<file path="src/rtl/mem_port_arbiter.sv">
// Shares one single-ported memory between instruction fetch and load/store (load/store first,
// fetch starvation bounded). Define MEM_ARB_STORE_GUARD_EN to reject stores into the imem region.
module mem_port_arbiter #(
  parameter int unsigned       ADDR_W     = 32,
  parameter int unsigned       DATA_W     = 32,
  parameter int unsigned       STARVE_MAX = 4,
  parameter logic [ADDR_W-1:0] IMEM_TOP   = ADDR_W'(32'h0000_0FFF)
) (
  input  logic              clk,
  input  logic              reset,
  input  logic              if_req,
  input  logic [ADDR_W-1:0] if_addr,
  output logic              if_gnt,
  output logic              if_rvalid,
  output logic [DATA_W-1:0] if_rdata,
  input  logic              ls_req,
  input  logic              ls_we,
  input  logic [ADDR_W-1:0] ls_addr,
  input  logic [DATA_W-1:0] ls_wdata,
  output logic              ls_gnt,
  output logic              ls_rvalid,
  output logic [DATA_W-1:0] ls_rdata,
  output logic              ls_fault,
  output logic              mem_req,
  output logic              mem_we,
  output logic [ADDR_W-1:0] mem_addr,
  output logic [DATA_W-1:0] mem_wdata,
  input  logic              mem_ack,
  input  logic [DATA_W-1:0] mem_rdata
);

`ifdef MEM_ARB_STORE_GUARD_EN
  localparam bit GuardEn = 1'b1;
`else
  localparam bit GuardEn = 1'b0;
`endif
  localparam logic [3:0] StarveMax = 4'(STARVE_MAX);

  typedef enum logic [1:0] {StIdle, StBusy, StResp} state_e;

  state_e            state_q, state_d;
  logic              owner_q, owner_d;  // 1: load/store owns the port
  logic              we_q, we_d;
  logic [ADDR_W-1:0] addr_q, addr_d;
  logic [DATA_W-1:0] wdata_q, wdata_d;
  logic [3:0]        starve_q, starve_d;
  logic              fault_q, fault_d;
  logic              if_gnt_q, if_gnt_d;
  logic              ls_gnt_q, ls_gnt_d;
  logic [DATA_W-1:0] if_rdata_q, if_rdata_d;
  logic [DATA_W-1:0] ls_rdata_q, ls_rdata_d;

  logic if_pend, ls_pend, pick_ls, store_blocked;

  // A requester still shows req in its grant cycle; that request is already consumed.
  assign if_pend       = if_req & ~if_gnt_q;
  assign ls_pend       = ls_req & ~ls_gnt_q;
  assign pick_ls       = ls_pend & (~if_pend | (starve_q != StarveMax));
  assign store_blocked = GuardEn & ls_we & (ls_addr <= IMEM_TOP);

  always_comb begin
    state_d    = state_q;
    owner_d    = owner_q;
    we_d       = we_q;
    addr_d     = addr_q;
    wdata_d    = wdata_q;
    starve_d   = starve_q;
    fault_d    = fault_q;
    if_rdata_d = if_rdata_q;
    ls_rdata_d = ls_rdata_q;
    if_gnt_d   = 1'b0;
    ls_gnt_d   = 1'b0;
    case (state_q)
      StBusy: begin
        if (mem_ack) begin
          state_d = StResp;
          fault_d = 1'b0;
          if (owner_q) ls_rdata_d = we_q ? '0 : mem_rdata;
          else         if_rdata_d = mem_rdata;
        end
      end
      StIdle, StResp: begin
        state_d = StIdle;
        if (pick_ls) begin
          owner_d  = 1'b1;
          we_d     = ls_we;
          addr_d   = ls_addr;
          wdata_d  = ls_wdata;
          ls_gnt_d = 1'b1;
          if (if_pend && (starve_q < StarveMax)) starve_d = starve_q + 4'd1;
          if (store_blocked) begin
            state_d    = StResp;
            fault_d    = 1'b1;
            ls_rdata_d = '0;
          end else begin
            state_d = StBusy;
            fault_d = 1'b0;
          end
        end else if (if_pend) begin
          owner_d  = 1'b0;
          we_d     = 1'b0;
          addr_d   = if_addr;
          wdata_d  = '0;
          if_gnt_d = 1'b1;
          starve_d = '0;
          fault_d  = 1'b0;
          state_d  = StBusy;
        end
      end
      default: state_d = StIdle;
    endcase
  end

  always_ff @(posedge clk) begin
    if (reset) begin
      state_q    <= StIdle;
      owner_q    <= 1'b0;
      we_q       <= 1'b0;
      addr_q     <= '0;
      wdata_q    <= '0;
      starve_q   <= '0;
      fault_q    <= 1'b0;
      if_gnt_q   <= 1'b0;
      ls_gnt_q   <= 1'b0;
      if_rdata_q <= '0;
      ls_rdata_q <= '0;
    end else begin
      state_q    <= state_d;
      owner_q    <= owner_d;
      we_q       <= we_d;
      addr_q     <= addr_d;
      wdata_q    <= wdata_d;
      starve_q   <= starve_d;
      fault_q    <= fault_d;
      if_gnt_q   <= if_gnt_d;
      ls_gnt_q   <= ls_gnt_d;
      if_rdata_q <= if_rdata_d;
      ls_rdata_q <= ls_rdata_d;
    end
  end

  assign if_gnt    = if_gnt_q;
  assign ls_gnt    = ls_gnt_q;
  assign if_rvalid = (state_q == StResp) & ~owner_q;
  assign ls_rvalid = (state_q == StResp) & owner_q;
  assign if_rdata  = if_rdata_q;
  assign ls_rdata  = ls_rdata_q;
  assign ls_fault  = GuardEn & ls_rvalid & fault_q;
  assign mem_req   = (state_q == StBusy);
  assign mem_we    = we_q;
  assign mem_addr  = addr_q;
  assign mem_wdata = wdata_q;

endmodule

</file>
<file path="config.mk">
export PLATFORM = ihp-sg13g2
export DESIGN_NAME = mem_port_arbiter
export DESIGN_NICKNAME = d
export VERILOG_FILES = /design/src/rtl/mem_port_arbiter.sv
export SDC_FILE = /design/constraint.sdc
export NUM_CORES = 1
export LEC_CHECK = 0
export ABC_AREA = 1
export CAP_MARGIN = 40
export CORE_MARGIN = 30
export CORE_UTILIZATION = 55
export DETAILED_ROUTE_END_ITERATION = 16
export DONT_BUFFER_PORTS = 1
export PLACE_DENSITY = 0.73
export SYNTH_ARGS = -nofsm -noshare
export SYNTH_HDL_FRONTEND = slang
export SYNTH_SLANG_ARGS = --single-unit
</file>
<file path="constraint.sdc">
create_clock -name clk -period 1.08 [get_ports clk]
set_clock_uncertainty 0.15 [all_clocks]
set_input_delay 0.216 -clock clk [delete_from_list [all_inputs] [get_ports clk]]
set_output_delay 0.216 -clock clk [all_outputs]
set_load 0.01 [all_outputs]
</file>
**After elaboration in Yosys (flattened, before gate mapping)**

Cells that the tools add are included.

- Add/subtract/negate cells: 1
- Order comparisons: 1
- Equality and inequality tests: 5
- Mux-type cells: 17
- Bitwise operators: 11
- Reduce and logical (&&, ||, !) cells: 10

Operators by type and width:

| kind | number |
|---|---|
| $mux 32 | 5 |
| $mux 4 | 3 |
| $reduce_and 3->1 | 3 |
| $mux 1 | 7 |
| $and 1x1->1 | 5 |
| $not 1->1 | 5 |
| $add 4x1->4 const B | 1 |
| $lt 4x3->1 const B | 1 |
| $ne 2x1->1 const B | 2 |
| $ne 4x3->1 const B | 1 |
| $pmux 2 s2 | 1 |
| $reduce_or 2->1 | 2 |
| $reduce_or 3->1 | 1 |
| $eq 2x1->1 const B | 1 |
| $eq 2x2->1 const B | 1 |
| $logic_not 2->1 | 1 |
| $mux 2 | 1 |
| $reduce_and 2->1 | 1 |
| $reduce_bool 2->1 | 1 |
| $logic_and 1x1->1 | 1 |
| $or 1x1->1 | 1 |

- Register bits after elaboration: 138
- Input bits: 134
- Output and inout bits: 135
- Logic and storage cells: 55

**Logic depth before layout (Yosys ltp)**

Gate-level depths: netlist of run 1.

- Depth in word-level cells: 7
- Gate-level depth with buffers: 10
- Mapped depth without buffers: 8

**Worst setup path before layout of run 1**

Ideal clock, no wire load.

- Path type: in2reg
- Start point: input port ls_req
- End point: register wdata_q[10], in the netlist mem_wdata[10]
- Library setup time: 0.126 ns
- Arrival: 0.876 ns
- Required time: 0.804 ns
- Setup slack: -0.073 ns
- Stages on the path: 8
- Path buffers: 3
- Cells stage by stage: nor2b_2 nand2_2 buf_8 inv_8 nand3_1 buf_8 buf_8 o21ai_1

- Word-level cells in the longest chain between the ends: 4
- Elaborated cells on any way between the ends: 5
- Classes of those cells: mux: 1; bitwise: 2; reduce/logical: 2

Ends and longest elaborated chain:

| item | line | source |
|---|---|---|
| from (decl) | 16 | `input logic ls_req,` |
| $and 1x1->1 (*) | 57 | `assign ls_pend = ls_req & ~ls_gnt_q;` |
| $and 1x1->1 (*) | 58 | `assign pick_ls = ls_pend & (~if_pend \| (starve_q != StarveMax));` |
| $reduce_bool 2->1 (no line) | n/a |  |
| $reduce_and 2->1 (no line) | n/a |  |
| to (signal assigned) | 132 | `wdata_q <= wdata_d;` |
| to (decl) | 45 | `logic [DATA_W-1:0] wdata_q, wdata_d;` |

Every way passes the cells marked *; elsewhere a longest branch is shown, timed or not.
A chain may end at the register's enable or synchronous reset.

**Worst setup path in the final report of run 1**

- Start point: register state_q[0]
- End point: register ls_rdata_q[11], in the netlist ls_rdata[11]

- Word-level cells in the longest chain between the ends: 2

Ends and longest elaborated chain:

| item | line | source |
|---|---|---|
| from (decl) | 41 | `state_e state_q, state_d;` |
| from (signal assigned) | 116 | `state_q <= StIdle;` |
| from (signal assigned) | 128 | `state_q <= state_d;` |
| $eq 2x1->1 | n/a |  |
| $reduce_and 3->1 (no line) | n/a |  |
| to (signal assigned) | 138 | `ls_rdata_q <= ls_rdata_d;` |
| to (decl) | 51 | `logic [DATA_W-1:0] ls_rdata_q, ls_rdata_d;` |

No other way between the ends.

==> run summary, run 1 <==
Status: complete, but fails checks
Failing checks: negative hold slack, max-fanout violations, negative setup slack
First-pass GRT wire length: 58.60 mm
Metal2 WL: 24.74 mm
Finished Layout Cells: 1,108
Top cells by area, synth: dfrbpq_1, a21oi_1, o21ai_1
Final setup fails: 141
Die W: 203.1 um
VDD IR max: 9299 uV
Top achievable clock speed: 0.6534 GHz
P&R area growth vs syn: 70.31%
Vias: 7,857
Worst r2r path cells: 9
Synth Instances: 669
Final GP Congestion: 0.6112
Gate power share: 12.8%
Element type at the critical path start: flop
Fin Hold WS: -0.03071 ns
Initial antenna violation count: 0
Slew Viols, Final: 0
Crit Path Category: reg -> reg
Max-cap violations: 0
Clk pwr share: 40.5%
Worst-skew pair later-pin latency: 0.37 ns
ANT nets after route: 0
CP top delay family: simple AND/OR/NAND/NOR gates
Routed length on Metal3: 19.74 mm
Sw power: 3531 uW
Core Area: 19,940 sq um
Post-Syn Area: 11,260 sq um
Placement Setup Slack: -0.1451 ns
Worst min path class: in -> reg
Setup crit end kind: flop
Worst slew pin tran: 0.1959 ns
Crit path max fanout: 8
Metal4 WL: 7.040 mm
Synth cell types: 22
Static Leakage: 0.3254 uW
DP HPWL: 24.31 mm
Reg-to-reg critical path endpoint: ls_rdata[11]
Crit path buf inv count: 4
Clk pin slew, worst setup/hold paths: 0.03 ns
Starting Density: 56.46%
R2R Setup Slk: -0.45 ns
Remaining Overflow, GRT: 0
Seq/Total Area, Yosys: 60.06%
Internal power: 12,880 uW
Root Buffer: buf_8
Max-fanout violation count: 2
Clock tree sinks: 138
Unrepaired setup endpoints after global routing: true
# Taps: 0
Drt total wl: 51.66 mm
CP Launch Point: state_q[0]
Area leader, netlist: dfrbpq_1
Flop pwr share: 46.7%
Largest net degree at the start of global routing: 39
Hold Path Depth: 4
Total GRT Usage: 12.93%
CP peak stage delay: 0.21 ns
Slew headroom: 92.19%
Hold path start: mem_ack
Number of remaining DRC errors: 0
Post-synth top area share: 60.06%
Pwr dens: 856.3 nW/um^2
CTS tree: built
Syn avg cell area: 16.83 sq um
Total power: 16,420 uW
Iteration-0 DRC Markers: 1,230
Max Buffers Root-to-Sink: 3
PortBufs: 0
Share of cells above drive strength 1: 25.99%
WP data required: 1.15 ns
Crit Reg-Reg Startpoint: state_q[0]
Avg Vias per Cell: 7.091
Die height: 203.1 um
Yosys reg bits: 138
Nets: 1,234
Switching fraction of total power: 21.51%
Worst path cell trace: inv_4, buf_4, nor2_2, nand2_2, nor2_2, buf_8, buf_8, nand3_1, a21oi_1
# IOs: 269
Pre-Repair DR Iteration Count: 5
Total CTS buffers: 49
YS warnings: 1
Hold Path Sink: state_q[1]
Antenna cells: 0
Final Cycle Share: 141.7%
Final min period: 1.531 ns
Critical path arrival: 1.61 ns
Final WS setup: -0.4506 ns
Die area: 41,230 sq um
Slowest-stage cell, CP: dfrbpq_2
Core Rows: 37
DR WL/cell: 46.62 um
Final Hold Viols: 1
DP Cell Count: 870
H-Tree Depth: 5
Vias in the first global route: 6,753
power by group through the flow:
stage                     sequential, uW  clock [uW]  combinational, uW
after floorplan                     7570           0                551
after global placement              7680           0                791
after detailed placement            7680           0                827
after CTS                           7640        6310               1490
after global routing                7690        6820               2170
final                               7670        6650               2100
routing by layer:
| layer | vias up | share of wire (%) | track usage (%) |
|---|---|---|---|
| Metal2 | 3900 | 48 | 33.85 |
| Metal3 | 876 | 38 | 17.86 |
| Metal4 | 28 | 14 | 2.004 |
| Metal1 | 3053 | - | - |
| Metal5 | - | 0.27 | 0 |
state kept, by name, indices dropped and copies added (netlist names):
name	flops
starve_q	4
mem_we	1
if_rdata	32
mem_wdata	32
ls_gnt	1
owner_q	1
ls_rdata	32
state_q	2
mem_addr	32
if_gnt	1
cells in the mapped netlist:
master and instances:
dfrbpq_1 138, a21oi_1 130, nand2_1 101, o21ai_1 98, inv_1 77, nand3_1 46
buf_1 19, buf_2 15, nor2_1 10, buf_8 9, buf_4 8, nor3_1 4
nor2_2 3, inv_2 2, nand2_2 2, inv_4 1, inv_8 1, nand2b_1 1
nand3b_1 1, nor2b_2 1, tiehi 1, tielo 1
cell type report:
| cell class | count | area [sq um] |
|---|---|---|
| Sequential cell | 138 | 6773 |
| Timing Repair Buffer | 294 | 5369 |
| Multi-Input combinational cell | 397 | 3932 |
| Clock buffer | 49 | 1504 |
| Tie cell | 139 | 1009 |
| Fill cell | 259 | 767.5 |
| Inverter | 81 | 529.8 |
| Clock inverter | 10 | 54.43 |
worst register-to-register path, delay by kind of cell (launching register included):
| kind | cells | stage delay (ns) |
|---|---|---|
| and+or+nand+nor | 4 | 0.54 |
| buffers and inverters | 4 | 0.35 |
| DFF | 1 | 0.21 |
| AOI/OAI and AO/OA | 1 | 0.14 |
per-stage QoR:
stage	TNS [ns]	hold slack, ns	instance area, sq um	utilization, %
2_1_floorplan	-3.291	0.1183	12260	-
4_1_cts	-6.755	-0.2251	17830	89.43
5_1_grt	-37.96	-0.03315	19170	96.15
6_report	-35.21	-0.03071	19170	96.15
3_5_place_dp	-7.274	0.1373	12980	65.12
3_3_place_gp	-4.014	0.1329	12980	65.12
worst max path at each step:
stage / end / cells after the start
floorplan: mem_wdata[10] / 8
global placement: mem_addr[0] / 5
detailed placement: mem_wdata[18] / 9
CTS: ls_rvalid / 3
global route: ls_rdata[11] / 9
finish: ls_rdata[11] / 9
layout by cell type, fill, tap and decap left out, types with 53 or more instances in the layout:
master         count
tiehi            138
dlygate4sd3_1    133
dfrbpq_1         131
o21ai_1           98
buf_8             87
inv_1             81
a21oi_1           70
nand2_1           67
a21oi_2           60
buf_1             53
logic make-up after synthesis:
logic type / after synthesis / share of synthesized area (%)
other: 2 / 0.1289
DFF: 138 / 60.06
buffers and inverters: 132 / 9.462
AOI/OAI and AO/OA: 228 / 18.38
and+or+nand+nor: 169 / 11.98
repair_timing:
| item | CTS | global route |
|---|---|---|
| setup endpoints to repair | 99 | 142 |
| hold buffers | 130 | 5 |
| pin swaps | 37 | 58 |
| setup buffers | 29 | 35 |
| gates resized for setup | 123 | 150 |
| hold endpoints to repair | 133 | 36 |
No activity file was read; power rests on OpenSTA's default activity.
==> run 2, diff against run 1 <==
CELL_PAD_IN_SITES_DETAIL_PLACEMENT = 1   (was unset)
CELL_PAD_IN_SITES_GLOBAL_PLACEMENT = 1   (was unset)
CORE_UTILIZATION = 43   (was 55)
PLACE_DENSITY = 0.74   (was 0.73)
==> run 2 against run 1 <==
  * Sequential share of layout area fell by 0.28 points
  * Setup slack improved by 0.13 ns
  * Largest cell class unchanged
  * Count of clock-buffer cells in the layout unchanged
  * First-iteration DRC count decreased by 36%
  * Maximum frequency up 9.0%
  * Routed wire length increased by 2.1%
  * Via count decreased by 7.5%
  * Combinational power decreased by 5%
  * Global-route usage down 0.87 points
  * The flow still finishes with violations (negative hold slack, max-fanout violations, negative setup slack)
==> run summary, run 2 (synthesized netlist as in run 1, its figures left out) <==
Status: complete, but fails checks
Failing checks: negative hold slack, max-fanout violations, negative setup slack
Most frequent cells in the layout: tiehi, dfrbpq_1, dlygate4sd3_1
Final min period: 1.405 ns (-0.1260 ns)
Top achievable clock speed: 0.7120 GHz (+9.0%)
Die area: 49,190 sq um (+19%)
H-Tree Depth: 5 (unchanged)
Worst-skew pair later-pin latency: 0.37 ns (about the same)
R2R Setup Slk: -0.32 ns (+0.13 ns)
Internal power: 12,800 uW (-0.67%)
DP HPWL: 26.00 mm (+7.0%)
Setup crit end kind: flop
Vias in the first global route: 7,048 (+4.4%)
Final Cycle Share: 130.1% (-12 points)
Setup TNS: -26.72 ns (+8.498 ns)
Commonest non-fill, non-tap cell in the layout: tiehi
Largest net degree at the start of global routing: 39 (unchanged)
Sw power: 3497 uW (-0.97%)
Flop pwr share: 47.0% (+0.3 points)
# IOs: 269 (unchanged)
Unrepaired setup endpoints after global routing: true
Die height: 221.8 um (+9.2%)
Fin Hold WS: -0.06395 ns (-0.03324 ns)
Final setup fails: 140 (-0.71%)
Worst min path class: in -> reg
Die W: 221.8 um (+9.2%)
Root Buffer: buf_8
Max-cap violations: 0 (unchanged)
Final Hold Viols: 36 (+35)
VDD IR max: 20,460 uV (+120%)
WP data required: 1.16 ns (about the same)
P&R area growth vs syn: 71.66%
Antenna cells: 0 (unchanged)
Core Area: 25,600 sq um (+28%)
PortBufs: 0 (unchanged)
Iteration-0 DRC Markers: 789 (-36%)
Final WS setup: -0.3246 ns (+0.1260 ns)
First-pass GRT wire length: 63.73 mm (+8.8%)
Crit Path Category: reg -> reg
Critical path arrival: 1.49 ns (-0.12 ns)
Clock tree sinks: 138 (unchanged)
Hold Path Depth: 3 (-1)
Avg Vias per Cell: 6.634 (-6.4%)
DR WL/cell: 48.16 um (+3.3%)
Static Leakage: 0.4828 uW (+48%)
Share of cells above drive strength 1: 28.31% (+2.3 points)
Final GP Congestion: 0.5843 (-4.4%)
Total GRT Usage: 12.06% (-0.87 points)
Drt total wl: 52.74 mm (+2.1%)
Starting Density: 43.96% (-12 points)
Total CTS buffers: 49 (unchanged)
Crit path max fanout: 4 (-4)
Fin util: 75.47% (-21 points)
Clk pwr share: 40.7% (+0.2 points)
Core Rows: 42 (+14%)
Placement Setup Slack: -0.1694 ns (-0.02426 ns)
Reg-to-reg critical path endpoint: ls_rdata[27]
Pre-Repair DR Iteration Count: 4 (-1)
ANT nets after route: 0 (unchanged)
Clk pin slew, worst setup/hold paths: 0.03 ns (about the same)
Worst r2r path cells: 9 (unchanged)
# Taps: 0 (unchanged)
DP Cell Count: 869 (-0.11%)
Slew Viols, Final: 0 (unchanged)
Switching fraction of total power: 21.46% (-0.052 points)
Max Buffers Root-to-Sink: 3 (unchanged)
Finished Layout Cells: 1,095 (-1.2%)
Max-fanout violation count: 2 (unchanged)
Slew headroom: 90.48% (-1.7 points)
Initial antenna violation count: 1 (+1)
Crit path to: ls_rdata[27]
Pwr dens: 843.3 nW/um^2 (-1.5%)
Element type at the critical path start: flop
Vias: 7,264 (-7.5%)
Gate power share: 12.3% (-0.5 points)
Remaining Overflow, GRT: 0 (unchanged)
CTS tree: built
Worst slew pin tran: 0.2386 ns (+0.04271 ns)
Number of remaining DRC errors: 0 (unchanged)
Nets: 1,221 (-1.1%)
Crit Reg-Reg Startpoint: state_q[0]
CP Launch Point: state_q[0]
run 2: power by group through the flow:
stage                     logic [uW]  clock network (uW)  registers [uW]
after floorplan                  551                   0            7570
after global placement           835                   0            7680
after detailed placement         877                   0            7680
after CTS                       1580                6330            7640
after global routing            2090                6880            7690
final                           2000                6640            7660
run 2: worst min path at each step:
stage / startpoint / endpoint / slack (ns)
floorplan: starve_q[3] / starve_q[3] / 0.12
global placement: starve_q[3] / starve_q[3] / 0.14
detailed placement: starve_q[3] / starve_q[3] / 0.14
CTS: reset / state_q[1] / -0.23
global route: reset / ls_rdata[4] / -0.09
finish: reset / ls_rdata[4] / -0.06
run 2: layout make-up:
type	instances	area (sq um)
inverter	81	497.1
tie	139	1009
timing repair buffer	281	5420
multi-input combinational	397	4066
fill	1384	6281
clock inverter	10	54.43
sequential	138	6773
clock buffer	49	1504
run 2: critical path: stages, from the launching register on:
cell      delay [ns]
dfrbpq_2        0.21
inv_4           0.04
nor2_2          0.10
nand2_2         0.10
nor2_2          0.10
buf_2           0.11
buf_8           0.09
buf_16          0.07
nand3_1         0.16
a21oi_2         0.13
run 2: stage by stage:
step	power (uW)	cell area [sq um]
after floorplan	8118	12260
after global placement	8512	13090
after detailed placement	8561	13090
after CTS	15550	18560
after global routing	16660	19320
final	16300	19320
run 2: repair_timing:
action                                  in CTS  in global routing
pin swaps                                   70                 64
gates resized for setup                    194                 92
endpoints found under the hold margin      134                 38
hold buffers                               130                  2
endpoints found under the setup margin     133                142
setup buffers                               29                 21
run 2: metal layers:
metal	global-route usage (%)	vias to the layer above	routed length, um	part of all wire [%]
Metal4	1.982	7	5010	9.5
Metal2	31.74	3735	28080	53
Metal1	-	3033	-	-
Metal3	16.41	489	19610	37
Metal5	0	-	29	0.055
==> run 3, diff against run 2 <==
CORE_ASPECT_RATIO = 0.6   (was unset)
==> run 3 against run 2 <==
  * Sequential power about the same
  * The run still ends with negative hold slack, max-fanout violations, negative setup slack unresolved
  * Final cell count decreased by 1.5%
  * Largest power group unchanged
  * Combinational power shrank 11%
  * Critical path type unchanged
  * Worst hold slack worse by 0.17 ns
  * Highest routed layer unchanged
  * Register-to-register slack improved by 0.02 ns
  * Setup slack better by 0.023 ns
  * Final area down 3.1%
  * Total power shrank 2.2%
==> run summary, run 3 (synthesized netlist as in run 1, its figures left out) <==
P&R area growth vs syn: 66.43%
Crit Reg-Reg Startpoint: starve_q[2]
Worst min path class: in -> reg
Slew headroom: 90.60% (+0.11 points)
Internal power: 12,730 uW (-0.52%)
Worst-skew pair later-pin latency: 0.37 ns (about the same)
Fin Hold WS: -0.2336 ns (-0.1697 ns)
CP peak stage delay: 0.19 ns (-0.02 ns)
Unrepaired setup endpoints after global routing: true
Final setup fails: 139 (-0.71%)
Critical path arrival: 1.44 ns (-0.05 ns)
CTS tree: built
Reg-to-reg critical path endpoint: mem_wdata[3]
DP HPWL: 27.48 mm (+5.7%)
Setup crit end kind: flop
Worst path cell trace: inv_4, nor2_2, nand3_1, nand2_2, inv_8, nand3_1, buf_8, buf_8, o21ai_1
Worst r2r path cells: 9 (unchanged)
CP Launch Point: starve_q[2]
Failing checks: negative hold slack, max-fanout violations, negative setup slack
Pre-Repair DR Iteration Count: 4 (unchanged)
Element type at the critical path start: flop
Drt total wl: 47.37 mm (-10%)
Crit path to: mem_wdata[3]
Most frequent cells in the layout: tiehi, dfrbpq_1, dlygate4sd3_1
Finished Layout Cells: 1,079 (-1.5%)
# Taps: 0 (unchanged)
Placed inst area: 13,160 sq um (+0.50%)
Nets: 1,203 (-1.5%)
Crit path buf inv count: 4 (unchanged)
Share of cells above drive strength 1: 26.72% (-1.6 points)
Pwr dens: 850.4 nW/um^2 (+0.84%)
GR Layer Usage Metal4: 1.596% (-0.39 points)
R2R Setup Slk: -0.30 ns (+0.02 ns)
Max-fanout violation count: 1 (-1)
Final min period: 1.382 ns (-0.02307 ns)
Worst slew pin tran: 0.2358 ns (-0.002792 ns)
CP top delay family: simple AND/OR/NAND/NOR gates
Avg Vias per Cell: 6.340 (-4.4%)
Gate power share: 11.3% (-1.0 points)
Metal3 Use GR: 14.68% (-1.7 points)
Die area: 49,830 sq um (+1.3%)
CP Depth: 9 (unchanged)
Core Area: 25,990 sq um (+1.5%)
Flop pwr share: 48.0% (+1.0 points)
Root Buffer: buf_8
Max-cap violations: 0 (unchanged)
Sw power: 3198 uW (-8.5%)
PortBufs: 0 (unchanged)
Final Hold Viols: 37 (+2.8%)
Slowest-stage cell, CP: dfrbpq_2
Remaining Overflow, GRT: 0 (unchanged)
Final GP Congestion: 0.5923 (+1.4%)
WP data required: 1.14 ns (-0.02 ns)
ANT nets after route: 0 (unchanged)
Top Usage Layer GRT: Metal2
Metal2 usage: 31.57% (-0.17 points)
Largest net degree at the start of global routing: 39 (unchanged)
Status: complete, but fails checks
Die height: 185.3 um (-16%)
Max Buffers Root-to-Sink: 3 (unchanged)
Switching fraction of total power: 20.08% (-1.4 points)
Static Leakage: 0.5245 uW (+8.7%)
Clk pin slew, worst setup/hold paths: 0.03 ns (about the same)
Total CTS buffers: 49 (unchanged)
Initial antenna violation count: 1 (unchanged)
Total power: 15,930 uW (-2.2%)
H-Tree Depth: 5 (unchanged)
# IOs: 269 (unchanged)
Commonest non-fill, non-tap cell in the layout: tiehi
Design Area, Final: 18,730 sq um (-3.1%)
Placement Setup Slack: -0.2176 ns (-0.04820 ns)
Final WS setup: -0.3015 ns (+0.02307 ns)
Top achievable clock speed: 0.7238 GHz (+1.7%)
Vias: 6,841 (-5.8%)
Hold path start: reset
Core Rows: 33 (-21%)
DP Cell Count: 864 (-0.58%)
Vias in the first global route: 6,896 (-2.2%)
DR WL/cell: 43.90 um (-8.9%)
First-pass GRT wire length: 62.13 mm (-2.5%)
Total GRT Usage: 11.39% (-0.67 points)
Die W: 268.9 um (+21%)
Crit path max fanout: 8 (+4)
Crit Path Category: reg -> reg
Final Cycle Share: 127.9% (-2.1 points)
Clock tree sinks: 138 (unchanged)
Clk pwr share: 40.7% (about the same)
Number of remaining DRC errors: 0 (unchanged)
Iteration-0 DRC Markers: 573 (-27%)
Slew Viols, Final: 0 (unchanged)
Starting Density: 43.32% (-0.64 points)
VDD IR max: 17,370 uV (-15%)
## run 3: worst min path at each step
stage	cells after the start	slack, ns	end
CTS	1	-0.22	ls_rdata[27]
global route	1	-0.20	ls_rdata[28]
global placement	1	0.16	state_q[1]
detailed placement	1	0.16	ls_rdata[28]
finish	1	-0.23	ls_rdata[27]
floorplan	2	0.12	starve_q[3]
## run 3: final cells by class
type | instances | area (sq um)
diodes | 1 | 5.443
clock buffers | 50 | 1511
clock inverters | 10 | 54.43
fillers | 1499 | 7252
inverters | 81 | 513.5
multi-input cells | 397 | 3984
flip-flops and latches | 138 | 6773
tie cells | 139 | 1009
repair buffers | 263 | 4883
## run 3: per-stage QoR
| step | util [%] | TNS [ns] | hold slack (ns) |
|---|---|---|---|
| 2_1_floorplan | - | -3.291 | 0.1183 |
| 3_3_place_gp | 50.58 | -8.184 | 0.1609 |
| 3_5_place_dp | 50.64 | -13.83 | 0.1571 |
| 4_1_cts | 68.64 | -11.05 | -0.2183 |
| 5_1_grt | 72.09 | -29.92 | -0.1985 |
| 6_report | 72.09 | -21.67 | -0.2336 |
## run 3: worst reg2reg max path: cells and delay by family (launching register included)
kind            cells  stage delay, ns
compound gates      1            0.16
buf+inv             4            0.33
flops               1            0.19
simple gates        4            0.40
## run 3: power by group through the flow
stage          sequential (uW)  combinational [uW]  clock [uW]
2_1_floorplan             7570                 551           0
3_3_place_gp              7680                 855           0
3_5_place_dp              7690                 908           0
4_1_cts                   7640                1480        6380
5_1_grt                   7680                1900        6770
6_report                  7650                1790        6490
## run 3: repair_timing
item	in CTS	in global routing
gates resized for setup	119	124
endpoints found under the hold margin	134	37
pin swaps	42	44
hold buffers	129	1
endpoints found under the setup margin	136	143
setup buffers	17	20
gates cloned	0	0
## run 3: layer usage
layer / part of all wire, % / routed length, um / vias up
Metal1: - / - / 2999
Metal2: 58 / 27290 / 3512
Metal3: 36 / 17000 / 326
Metal4: 6.4 / 3026 / 4
Metal5: 0.11 / 52 / -
